==> config.mk <==
export PLATFORM = asap7
export DESIGN_NAME = mem_stage_lsu
export DESIGN_NICKNAME = d
export VERILOG_FILES = /design/src/rtl/mem_stage_lsu.sv
export SDC_FILE = /design/constraint.sdc
export NUM_CORES = 1
export LEC_CHECK = 0
export BUFFER_PORTS_ARGS = -buffer_cell BUFx2_ASAP7_75t_R
export CAP_MARGIN = 30
export CORE_MARGIN = 2
export CORE_UTILIZATION = 48
export CORNER = BC
export DETAILED_ROUTE_END_ITERATION = 10
export GPL_ROUTABILITY_DRIVEN = 0
export GPL_TIMING_DRIVEN = 0
export PLACE_DENSITY = 0.78
export SYNTH_ARGS = -nofsm -noshare
export SYNTH_HDL_FRONTEND = slang
export SYNTH_SLANG_ARGS = --single-unit
==> constraint.sdc <==
# times in ps, capacitances in fF
create_clock -name clk -period 210 [get_ports clk]
set_input_delay 10.5 -clock clk [delete_from_list [all_inputs] [get_ports clk]]
set_output_delay 10.5 -clock clk [all_outputs]
set_load 0.5 [all_outputs]
==> src/rtl/mem_stage_lsu.sv <==
// mem_stage_lsu: M-stage load/store unit.
// Issues one data-memory request per op and holds the pipeline until done.
module mem_stage_lsu #(
    parameter int WIDTH   = 32,
    parameter int TIMEOUT = 255
) (
    input  logic             clk,
    input  logic             rst_n,
    input  logic [WIDTH-1:0] ALUResultM,
    input  logic [WIDTH-1:0] WriteDataM,
    input  logic             WDMEM,
    input  logic             isLoadM,
    input  logic [2:0]       MemTypeM,
    input  logic [4:0]       RdM,
    output logic             mem_req_valid,
    input  logic             mem_req_ready,
    output logic             mem_req_we,
    output logic [WIDTH-1:0] mem_req_addr,
    output logic [WIDTH-1:0] mem_req_wdata,
    output logic [3:0]       mem_req_be,
    input  logic             mem_rsp_valid,
    input  logic [WIDTH-1:0] mem_rsp_rdata,
    output logic             StallMem,
    output logic [WIDTH-1:0] LoadDataM,
    output logic             LoadValidM,
    output logic [4:0]       LoadRdM,
    output logic             MisalignM,
    output logic             BusErrM
);
    localparam int CW = (TIMEOUT < 2) ? 1 : $clog2(TIMEOUT + 1);

    typedef enum logic [1:0] {IDLE, REQ, WAIT, DONE} state_t;
    state_t r_state, w_next;

    logic [WIDTH-1:0] r_addr;
    logic [WIDTH-1:0] r_wdata;
    logic [WIDTH-1:0] r_ldata;
    logic [2:0]       r_type;
    logic [4:0]       r_rd;
    logic             r_we;
    logic [3:0]       r_be;
    logic             r_err;
    logic [CW-1:0]    r_cnt;

    logic             w_op;
    logic             w_we;
    logic             w_mis;
    logic             w_cap;
    logic             w_timeout;
    logic [1:0]       w_off;
    logic [3:0]       w_be;
    logic [WIDTH-1:0] w_wdata;
    logic [WIDTH-1:0] w_shift;
    logic [WIDTH-1:0] w_ext;

    // A simultaneous load and store resolves to the load.
    assign w_op      = isLoadM | WDMEM;
    assign w_we      = WDMEM & ~isLoadM;
    assign w_off     = ALUResultM[1:0];
    assign w_cap     = (r_state == IDLE) && w_op && !w_mis;
    assign w_timeout = (r_cnt == CW'(TIMEOUT - 1));

    always_comb begin
        w_mis   = 1'b0;
        w_be    = 4'b1111;
        w_wdata = WriteDataM;
        unique case (MemTypeM[1:0])
            2'b00: begin
                w_be    = 4'b0001 << w_off;
                w_wdata = {4{WriteDataM[7:0]}};
            end
            2'b01: begin
                w_mis   = w_off[0];
                w_be    = 4'b0011 << {w_off[1], 1'b0};
                w_wdata = {2{WriteDataM[15:0]}};
            end
            default: w_mis = |w_off;
        endcase
    end

    assign w_shift = mem_rsp_rdata >> {r_addr[1:0], 3'b000};

    always_comb begin
        w_ext = w_shift;
        unique case (r_type)
            3'b000:  w_ext = {{24{w_shift[7]}}, w_shift[7:0]};
            3'b001:  w_ext = {{16{w_shift[15]}}, w_shift[15:0]};
            3'b100:  w_ext = {24'd0, w_shift[7:0]};
            3'b101:  w_ext = {16'd0, w_shift[15:0]};
            default: w_ext = w_shift;
        endcase
    end

    always_comb begin
        w_next        = r_state;
        StallMem      = 1'b0;
        MisalignM     = 1'b0;
        mem_req_valid = 1'b0;
        unique case (r_state)
            IDLE: begin
                if (w_op) begin
                    if (w_mis) begin
                        MisalignM = 1'b1;
                    end else begin
                        StallMem = 1'b1;
                        w_next   = REQ;
                    end
                end
            end
            REQ: begin
                StallMem      = 1'b1;
                mem_req_valid = 1'b1;
                if (mem_req_ready) w_next = r_we ? DONE : WAIT;
            end
            WAIT: begin
                StallMem = 1'b1;
                if (mem_rsp_valid || w_timeout) w_next = DONE;
            end
            DONE:    w_next = IDLE;
            default: w_next = IDLE;
        endcase
    end

    always_ff @(posedge clk or negedge rst_n) begin
        if (!rst_n) begin
            r_state <= IDLE;
            r_addr  <= '0;
            r_wdata <= '0;
            r_ldata <= '0;
            r_type  <= '0;
            r_rd    <= '0;
            r_we    <= 1'b0;
            r_be    <= '0;
            r_err   <= 1'b0;
            r_cnt   <= '0;
        end else begin
            r_state <= w_next;
            if (w_cap) begin
                r_addr  <= ALUResultM;
                r_wdata <= w_wdata;
                r_type  <= MemTypeM;
                r_rd    <= RdM;
                r_we    <= w_we;
                r_be    <= w_be;
                r_err   <= 1'b0;
            end
            if (r_state == REQ) r_cnt <= '0;
            if (r_state == WAIT) begin
                r_cnt <= r_cnt + CW'(1);
                if (mem_rsp_valid) begin
                    r_ldata <= w_ext;
                end else if (w_timeout) begin
                    r_ldata <= '0;
                    r_err   <= 1'b1;
                end
            end
        end
    end

    assign mem_req_we    = r_we;
    assign mem_req_addr  = {r_addr[WIDTH-1:2], 2'b00};
    assign mem_req_wdata = r_wdata;
    assign mem_req_be    = r_be;
    assign LoadDataM     = r_ldata;
    assign LoadRdM       = r_rd;
    assign LoadValidM    = (r_state == DONE) && !r_we;
    assign BusErrM       = (r_state == DONE) && r_err;

endmodule

==> results of run 1 <==
[layout by cell type (no fill, tap or decap), types with 17 or more instances in the layout]
master / n
AND2x2: 58
AO21x1: 73
AOI21x1: 42
BUFx2: 574
DFFASRHQNx1: 120
INVx1: 150
NAND2x1: 49
OA211x2: 44
OA21x2: 21
OR3x1: 17
TIEHIx1: 120
[sequential cells by signal, summed over array words and instances (netlist names)]
register       flops
LoadDataM         32
mem_req_wdata     32
r_addr            32
r_cnt              8
LoadRdM            5
mem_req_be         4
r_type             3
r_state            2
mem_req_we         1
r_err              1
[per-stage QoR]
step	utilization (%)	setup WS [ps]	TNS, ps	instance area (um2)	hold slack [ps]
CTS	74.22	1.527	0	143.5	-22.04
global route	76.34	-1.402	-5.038	147.6	0.6631
finish	76.34	1.554	0	147.6	2.711
detailed placement	62.25	-11.66	-218.2	120.4	23.84
floorplan	-	0.6395	0	100.8	-6.404
global placement	61.92	-10.71	-139.2	119.7	28.11
[cells by family (layout without fill, tap and decap cells)]
kind of cell    Yosys count  after routing  synth area share (%)
buf+inv                 226            778                 12.87
compound gates          218            218                 24.94
flops                   120            120                 47.59
simple gates            154            154                 14.34
other cells               2            122               0.09152
xor+xnor                  1              1                0.1678
[where the power goes]
| group | leakage [nW] | total (mW) | switching, mW | internal [mW] |
|---|---|---|---|---|
| logic | 58.4 | 2.40 | 1.11 | 1.29 |
| clock network | 4.57 | 0.969 | 0.409 | 0.559 |
| registers | 13.8 | 1.57 | 0.200 | 1.37 |
[routing by layer]
layer	wire length, um	share of wire [%]
M7	0	0
M6	0	0
M5	153	4.9
M4	461	15
M3	1520	49
M2	964	31
[critical path: stages (launching register included)]
cell and delay, ps:
DFFASRHQNx1 55, INVx2 21, AND3x1 21, BUFx2 28
AND4x2 38, AO221x2 26
[area by class of cell]
type	instances	area (um2)
buffer	74	5.730
clock buffer	20	3.951
clock inverter	12	1.094
fill	817	45.74
inverter	151	6.619
multi-input combinational	373	37.81
sequential	120	45.49
tap	102	2.974
tie	122	5.336
timing repair buffer	521	38.59
[how the worst max path moves through the flow]
stage	from	to	slack, ps	cells past startpoint
6_report	r_state[1]	LoadDataM[25]	2	5
5_1_grt	r_state[1]	StallMem	-1	5
4_1_cts	r_state[0]	LoadDataM[26]	2	5
3_5_place_dp	r_addr[1]	LoadDataM[29]	-12	8
3_3_place_gp	r_addr[1]	LoadDataM[30]	-11	8
2_1_floorplan	r_addr[1]	LoadDataM[28]	0.6	8
[timing repair]
action / 4_1_cts / 5_1_grt
hold buffers: 241 / 53
endpoints found under the setup margin: 39 / 40
cloned: 0 / 1
resized for setup: 9 / 7
pin swaps: 1 / 4
endpoints found under the hold margin: 156 / 51
setup buffers: 4 / 2
==> reports/results.txt, run 1 <==
Synth top area share -> 47.59%
Avg Vias per Cell -> 6.340
Slew HR -> 58.06%
H-tree depth -> 4
total power -> 4.941 mW
Most Used Layer, Global Route -> M2
Post-Syn Area -> 95.59 um2
initial core utilization -> 49.44%
Fin Clk Skew -> 3.614 ps
Crit. End Element -> flop
Die ar. -> 328.0 um2
post-synthesis average cell area -> 0.1326 um2
Gate Count Post-Synth -> 721
n_diodes -> 0
die width -> 18.11 um
Worst-path clk slew -> 11 ps
Max VDD drop -> 9.898 mV
Overall Global Routing Usage -> 10.82%
sequential fraction of the synthesis area -> 47.59%
grt M4 use -> 5.481%
Period minus WS final -> 208.4 ps
endpoints failing hold -> 0
Register-to-Register Path Depth -> 5
Highest Clock Rate -> 4797 MHz
P&R area growth vs syn -> 54.41%
reg-to-reg startpoint -> r_state[1]
Post-synth top flop -> DFFASRHQNx1
Max-Cap Viols -> 0
period utilisation layout -> 99.26%
via count -> 9,479
Synth top cells by count -> INVx1 (151), DFFASRHQNx1 (120), AO21x1 (73)
Hold WC Path Type -> input port to flop
CTS tree -> built
Die Ht -> 18.11 um
Yosys warnings -> 1
Setup CP Type -> flop to flop
Crit path required time -> 256 ps
# setup viols final -> 0
startpoint types -> flop
Worst Hold Path Cells -> 6
worst r2r dst -> LoadDataM[25]
DRC errors left -> 0
number of distinct library cells after synthesis -> 28
CTS Buf Count -> 17
Critical Path AT -> 254 ps
Core Area -> 193.3 um2
Placed Cells -> 1,163
r2r setup slk -> 2 ps
Detailed Place HPWL -> 2.042 mm
Synth Register Bits -> 120
first-pass GRT wire length -> 4.514 mm
nets -> 1,490
final WL -> 3.100 mm
count leader, synth -> INVx1
worst-path maximum fanout -> 9
fin cells -> 1,495
Post-synth ARST share -> 100.0%
share of cells above drive strength 1 -> 55.28%
Worst-Margin Slew -> 134.2 ps
Power Density -> 33,480 nW/um2
Synth area leaders -> DFFASRHQNx1 (48%), INVx1 (6.9%), AO21x1 (6.7%)
post-route ant nets -> 0
grt total ovfl -> 0
# rows -> 51
fin. max-slew vios -> 0
RSZ-0062 raised after global routing -> true
Detailed Routing Iterations Pass 1 -> 4
Iter 0 DRT Violations -> 231
post-synth top area cell -> DFFASRHQNx1
drt wl/cell -> 2.074 um
M3 GRT Util -> 21.59%
status -> finished clean
Max Root-Sink Buffers -> 2
hold wc startpoint -> mem_rsp_rdata[5]
IO Pins -> 221
Hold EP -> LoadDataM[5]
M2 GRT Util -> 22.04%
vias in the first global route -> 8,610
clk root buf -> BUFx4
Leakage -> 76.72 nW
Clock Sinks -> 120
Clock Latency Late Sink -> 61 ps
PortBufs -> 218
pin count of the biggest net entering global routing -> 46
(Power assumes the default switching activity.)
==> inputs of run 2 (changes only) <==
--- a/config.mk
+++ b/config.mk
@@ -8,12 +8,12 @@
 export BUFFER_PORTS_ARGS = -buffer_cell BUFx2_ASAP7_75t_R
 export CAP_MARGIN = 30
 export CORE_MARGIN = 2
-export CORE_UTILIZATION = 48
+export CORE_UTILIZATION = 53
 export CORNER = BC
 export DETAILED_ROUTE_END_ITERATION = 10
 export GPL_ROUTABILITY_DRIVEN = 0
 export GPL_TIMING_DRIVEN = 0
-export PLACE_DENSITY = 0.78
+export PLACE_DENSITY = 0.82
 export SYNTH_ARGS = -nofsm -noshare
 export SYNTH_HDL_FRONTEND = slang
 export SYNTH_SLANG_ARGS = --single-unit
==> constraint.sdc (replaced) <==
# times in ps, capacitances in fF
create_clock -name clk -period 230 [get_ports clk]
set_input_delay 11.5 -clock clk [delete_from_list [all_inputs] [get_ports clk]]
set_output_delay 11.5 -clock clk [all_outputs]
set_load 0.5 [all_outputs]
==> run 2 against run 1 <==
  * Routed wire length up 5.0%
  * Critical path depth grew 2
  * Non-clock buffer count is 12 lower
  * Register-to-register slack about the same
  * Sequential cell count stayed put
  * Total power down 7.5%
  * Worst hold slack gained 0.14 ps
  * Core utilization is 6.7 points higher
  * Sequential share of layout area increased by 0.21 points
  * Cell count is 1.1% lower
  * Die area shrank 7.4%
  * Cell area fell by 0.68%
  * Largest cell class unchanged
==> reports/results.txt, run 2 (synthesized netlist as in run 1, its figures left out) <==
most frequent cells in the layout -> BUFx2 (573), INVx1 (151), DFFASRHQNx1 (120), TIEHIx1 (120), AO21x1 (73)
Crit. End Element -> flop
Power Density -> 31,180 nW/um2
hold slack -> 2.851 ps
H-tree depth -> 4
slack of the critical path -> 2.894 ps
Leakage -> 76.17 nW
status -> finished clean
NetSw -> 1.577 mW
Core Area -> 176.5 um2
r2r setup slk -> 3 ps
# setup viols final -> 0
final WL -> 3.255 mm
Net Sw Frac -> 34.50%
Clock Sinks -> 120
Iter 0 DRT Violations -> 205
endpoints failing hold -> 0
Internal -> 2.994 mW
Max Root-Sink Buffers -> 2
Placed Area -> 120.2 um2
Slew HR -> 64.53%
routed wl M4 -> 526 um
DP Worst Slack -> 6.011 ps
Overall Global Routing Usage -> 12.00%
Final Util -> 83.07%
Max VDD drop -> 9.329 mV
CTS Buf Count -> 17
sequential power share -> 31.5%
nets -> 1,478
pin count of the biggest net entering global routing -> 56
total power -> 4.571 mW
hold wc startpoint -> WriteDataM[3]
Routed M3 length -> 1.611 mm
initial core utilization -> 54.17%
Placed Cells -> 1,159
Period minus WS final -> 227.1 ps
Die ar. -> 303.8 um2
grt total ovfl -> 0
PortBufs -> 218
Clock Latency Late Sink -> 62 ps
share of cells above drive strength 1 -> 54.67%
IO Pins -> 221
clk root buf -> BUFx4
P&R area growth vs syn -> 53.36%
Avg Vias per Cell -> 6.635
worst-path maximum fanout -> 10
post-route ant nets -> 0
Worst-Margin Slew -> 113.5 ps
M2 Routed Length -> 929 um
Die Ht -> 17.43 um
fin. max-slew vios -> 0
startpoint types -> flop
Detailed Place HPWL -> 1.984 mm
period utilisation layout -> 98.74%
Crit path required time -> 276 ps
# rows -> 49
n_diodes -> 0
Worst-path clk slew -> 11 ps
Critical Path Source -> r_state[1]
Worst Hold Path Cells -> 5
Highest Clock Rate -> 4403 MHz
worst r2r dst -> r_addr[25]
reg-to-reg startpoint -> r_state[1]
most common cell after layout, fill and taps aside -> BUFx2
Max-Cap Viols -> 0
fin cells -> 1,479
Clock Power Share -> 20.2%
via count -> 9,813
Register-to-Register Path Depth -> 7
DRC errors left -> 0
Comb pwr share -> 48.3%
drt wl/cell -> 2.201 um
Hold EP -> mem_req_wdata[3]
die width -> 17.43 um
Detailed Routing Iterations Pass 1 -> 4
Setup CP Type -> flop to flop
Hold WC Path Type -> input port to flop
first-pass GRT wire length -> 4.640 mm
Total Neg Setup Slack -> 0 ps
Fin Clk Skew -> 3.396 ps
post-route cell area -> 146.6 um2
CTS tree -> built
Critical Path AT -> 273 ps
vias in the first global route -> 8,781
-- run 2: per-layer routing --
layer / vias to the layer above / share of wire [%] / track usage, %
M2: 5087 / 29 / 23.71
M6: 2 / 0 / 0
M4: 172 / 16 / 6.025
M1: 3473 / - / -
M3: 1077 / 49 / 24.61
M7: - / 0.15 / 0
M5: 2 / 5.6 / 4.397
-- run 2: worst max-delay path by stage --
| stage | cells after the start | end |
|---|---|---|
| floorplan | 8 | LoadDataM[28] |
| global placement | 8 | LoadDataM[28] |
| detailed placement | 8 | LoadDataM[28] |
| CTS | 7 | LoadRdM[1] |
| global route | 7 | r_addr[25] |
| finish | 7 | r_addr[25] |
-- run 2: timing repair --
item                                    CTS  global route
gates resized for setup                   0             4
setup buffers                             0             1
hold endpoints to repair                172            35
hold buffers                            241            46
endpoints found under the setup margin    0            30
-- run 2: layout make-up --
type,count,area [um2]
Clock buffer,23,4.534
Multi-Input combinational cell,373,37.73
Clock inverter,9,0.7436
Inverter,151,6.605
Sequential cell,120,45.49
Tap cell,98,2.858
Buffer,75,5.730
Fill cell,693,29.87
Tie cell,122,5.336
Timing Repair Buffer,508,37.56
-- run 2: critical path, cell delays in order (launching register included) --
cell and delay, ps:
DFFASRHQNx1 50, BUFx3 25, AND4x2 35, BUFx2 25
BUFx2 28, AND2x2 19, BUFx2 12, AO21x1 11
-- run 2: power by group through the flow --
stage | clock network, mW | registers, mW | logic [mW]
2_1_floorplan | 0 | 1.42 | 1.33
3_3_place_gp | 0 | 1.44 | 1.92
3_5_place_dp | 0 | 1.44 | 1.94
4_1_cts | 0.921 | 1.43 | 2.12
5_1_grt | 0.952 | 1.45 | 2.30
6_report | 0.924 | 1.44 | 2.21
==> inputs of run 3 (changes only) <==
--- a/config.mk
+++ b/config.mk
@@ -8,12 +8,12 @@
 export BUFFER_PORTS_ARGS = -buffer_cell BUFx2_ASAP7_75t_R
 export CAP_MARGIN = 30
 export CORE_MARGIN = 2
-export CORE_UTILIZATION = 53
+export CORE_UTILIZATION = 58
 export CORNER = BC
 export DETAILED_ROUTE_END_ITERATION = 10
 export GPL_ROUTABILITY_DRIVEN = 0
 export GPL_TIMING_DRIVEN = 0
-export PLACE_DENSITY = 0.82
+export PLACE_DENSITY = 0.88
 export SYNTH_ARGS = -nofsm -noshare
 export SYNTH_HDL_FRONTEND = slang
 export SYNTH_SLANG_ARGS = --single-unit
==> constraint.sdc (replaced) <==
# times in ps, capacitances in fF
create_clock -name clk -period 265 [get_ports clk]
set_input_delay 13.25 -clock clk [delete_from_list [all_inputs] [get_ports clk]]
set_output_delay 13.25 -clock clk [all_outputs]
set_load 0.5 [all_outputs]
==> run 3 against run 2 <==
  * Maximum frequency decreased by 7.5%
  * Highest routed layer unchanged
  * Sequential cell count unchanged
  * Via count increased by 6.4%
  * Die area decreased by 6.7%
  * Critical path depth increased by 1
  * Total power decreased by 9.9%
==> reports/results.txt, run 3 (synthesized netlist as in run 1, its figures left out) <==
status -> finished clean
setup bufs post-CTS -> 0
fin. max-slew vios -> 0
Detailed Place HPWL -> 1.977 mm
# rows -> 46
Crit path required time -> 312 ps
share of cells above drive strength 1 -> 53.48%
# setup viols final -> 0
crit-path leading delay family -> buffers and inverters
via count -> 10,440
Critical Path Source -> r_addr[1]
Worst-path clk slew -> 11 ps
Setup CP Type -> flop to flop
most common cell after layout, fill and taps aside -> BUFx2
Slowest Stage Delay on Critical Path -> 42 ps
Critical Path AT -> 293 ps
Max Root-Sink Buffers -> 2
n_diodes -> 0
H-tree depth -> 4
Crit. End Element -> flop
post-CTS resize count -> 0
Die Ht -> 16.84 um
Overall Global Routing Usage -> 14.60%
Final Util -> 91.32%
Core Area -> 158.3 um2
clk root buf -> BUFx4
CTS Buf Count -> 17
worst-path maximum fanout -> 10
hold wc startpoint -> isLoadM
Highest Clock Rate -> 4073 MHz
vias in the first global route -> 9,217
CP Cell Sequence -> BUFx6f, BUFx2, BUFx2, BUFx2, OA211x2, BUFx2, OAI22x1, BUFx2
Slew HR -> 61.40%
Max-Cap Viols -> 0
Max VDD drop -> 8.573 mV
drt wl/cell -> 2.637 um
pin count of the biggest net entering global routing -> 61
Iter 0 DRT Violations -> 314
Clock Latency Late Sink -> 63 ps
Leakage -> 74.60 nW
post-route ant nets -> 0
CTS tree -> built
RSZ-0062 raised after global routing -> false
hold_buf cts -> 238
period utilisation layout -> 92.65%
Total Neg Setup Slack -> 0 ps
Power Density -> 28,500 nW/um2
WP buf/inv -> 6
Period minus WS final -> 245.5 ps
Detailed Routing Iterations Pass 1 -> 4
Die ar. -> 283.5 um2
most frequent cell on the critical path -> BUFx2
hold slack -> 2.533 ps
startpoint types -> flop
DRC errors left -> 0
IO Pins -> 221
Worst-Margin Slew -> 123.5 ps
nets -> 1,447
reg-to-reg startpoint -> r_addr[1]
most frequent cells in the layout -> BUFx2 (547), INVx1 (151), DFFASRHQNx1 (120), TIEHIx1 (120), AO21x1 (73)
Clock Sinks -> 120
Hold WC Path Type -> input port to flop
P&R area growth vs syn -> 51.22%
Critical-path top delay cell -> DFFASRHQNx1
fill cell count -> 487
final WL -> 3.803 mm
die width -> 16.84 um
Avg Vias per Cell -> 7.240
PortBufs -> 218
Fin Clk Skew -> 4.348 ps
first-pass GRT wire length -> 5.167 mm
grt total ovfl -> 0
endpoints failing hold -> 0
initial core utilization -> 60.39%
## run 3: cell count changes in the layout (fill, tap and decap cells not counted), sizes merged
cell | before | now
INV | 160 | 154
BUF | 606 | 581
## run 3: final cells by class
cell class | count | area [um2] | share of cell area (%)
buffer | 75 | 5.701 | 3.944
clock buffer | 29 | 5.497 | 3.803
clock inverter | 3 | 0.2479 | 0.1715
inverter | 151 | 6.605 | 4.569
multi-input combinational | 373 | 37.70 | 26.08
sequential | 120 | 45.49 | 31.47
tap | 92 | 2.683 | 1.856
tie | 122 | 5.336 | 3.692
timing repair buffer | 477 | 35.28 | 24.41
## run 3: metal layers
layer | global-route usage, % | routed length (um)
M2 | 27.12 | 943
M3 | 31.40 | 1934
M4 | 6.246 | 676
M5 | 6.254 | 241
M6 | 0.06547 | 2
M7 | 0.08071 | 4
## run 3: worst paths after layout
check | to | slack, ps | cells after the start
worst max-delay path | LoadDataM[6] | 19 | 8
worst min-delay path | mem_req_we | 3 | 5
worst max register to register | LoadDataM[6] | 19 | 8
worst min register to register | LoadDataM[7] | 39 | 1
max in group asynchronous | r_cnt[2] | 190 | 7
min in group asynchronous | mem_req_wdata[22] | 3 | 6
## run 3: tightest hold or removal path, delay by kind of cell
kind / cells / cell delay (ps)
AOI/OAI and AO/OA: 1 / 13
buffers and inverters: 3 / 32
and+or+nand+nor: 1 / 19
## run 3: where the power goes
group	switching [mW]	internal, mW
Sequential	0.178	1.09
Combinational	0.962	1.02
Clock	0.299	0.574
Total	1.44	2.68
## run 3: metrics by stage
step / area, um2 / setup slack [ps] / cells / power, mW
2_1_floorplan: 100.8 / 53.02 / 841 / 2.390
3_3_place_gp: 119.4 / 43.50 / 1151 / 2.913
3_5_place_dp: 120.1 / 41.73 / 1153 / 2.934
4_1_cts: 143.2 / 24.59 / 1423 / 3.958
5_1_grt: 144.5 / 14.90 / 1442 / 4.204
6_report: 144.5 / 19.49 / 1442 / 4.119
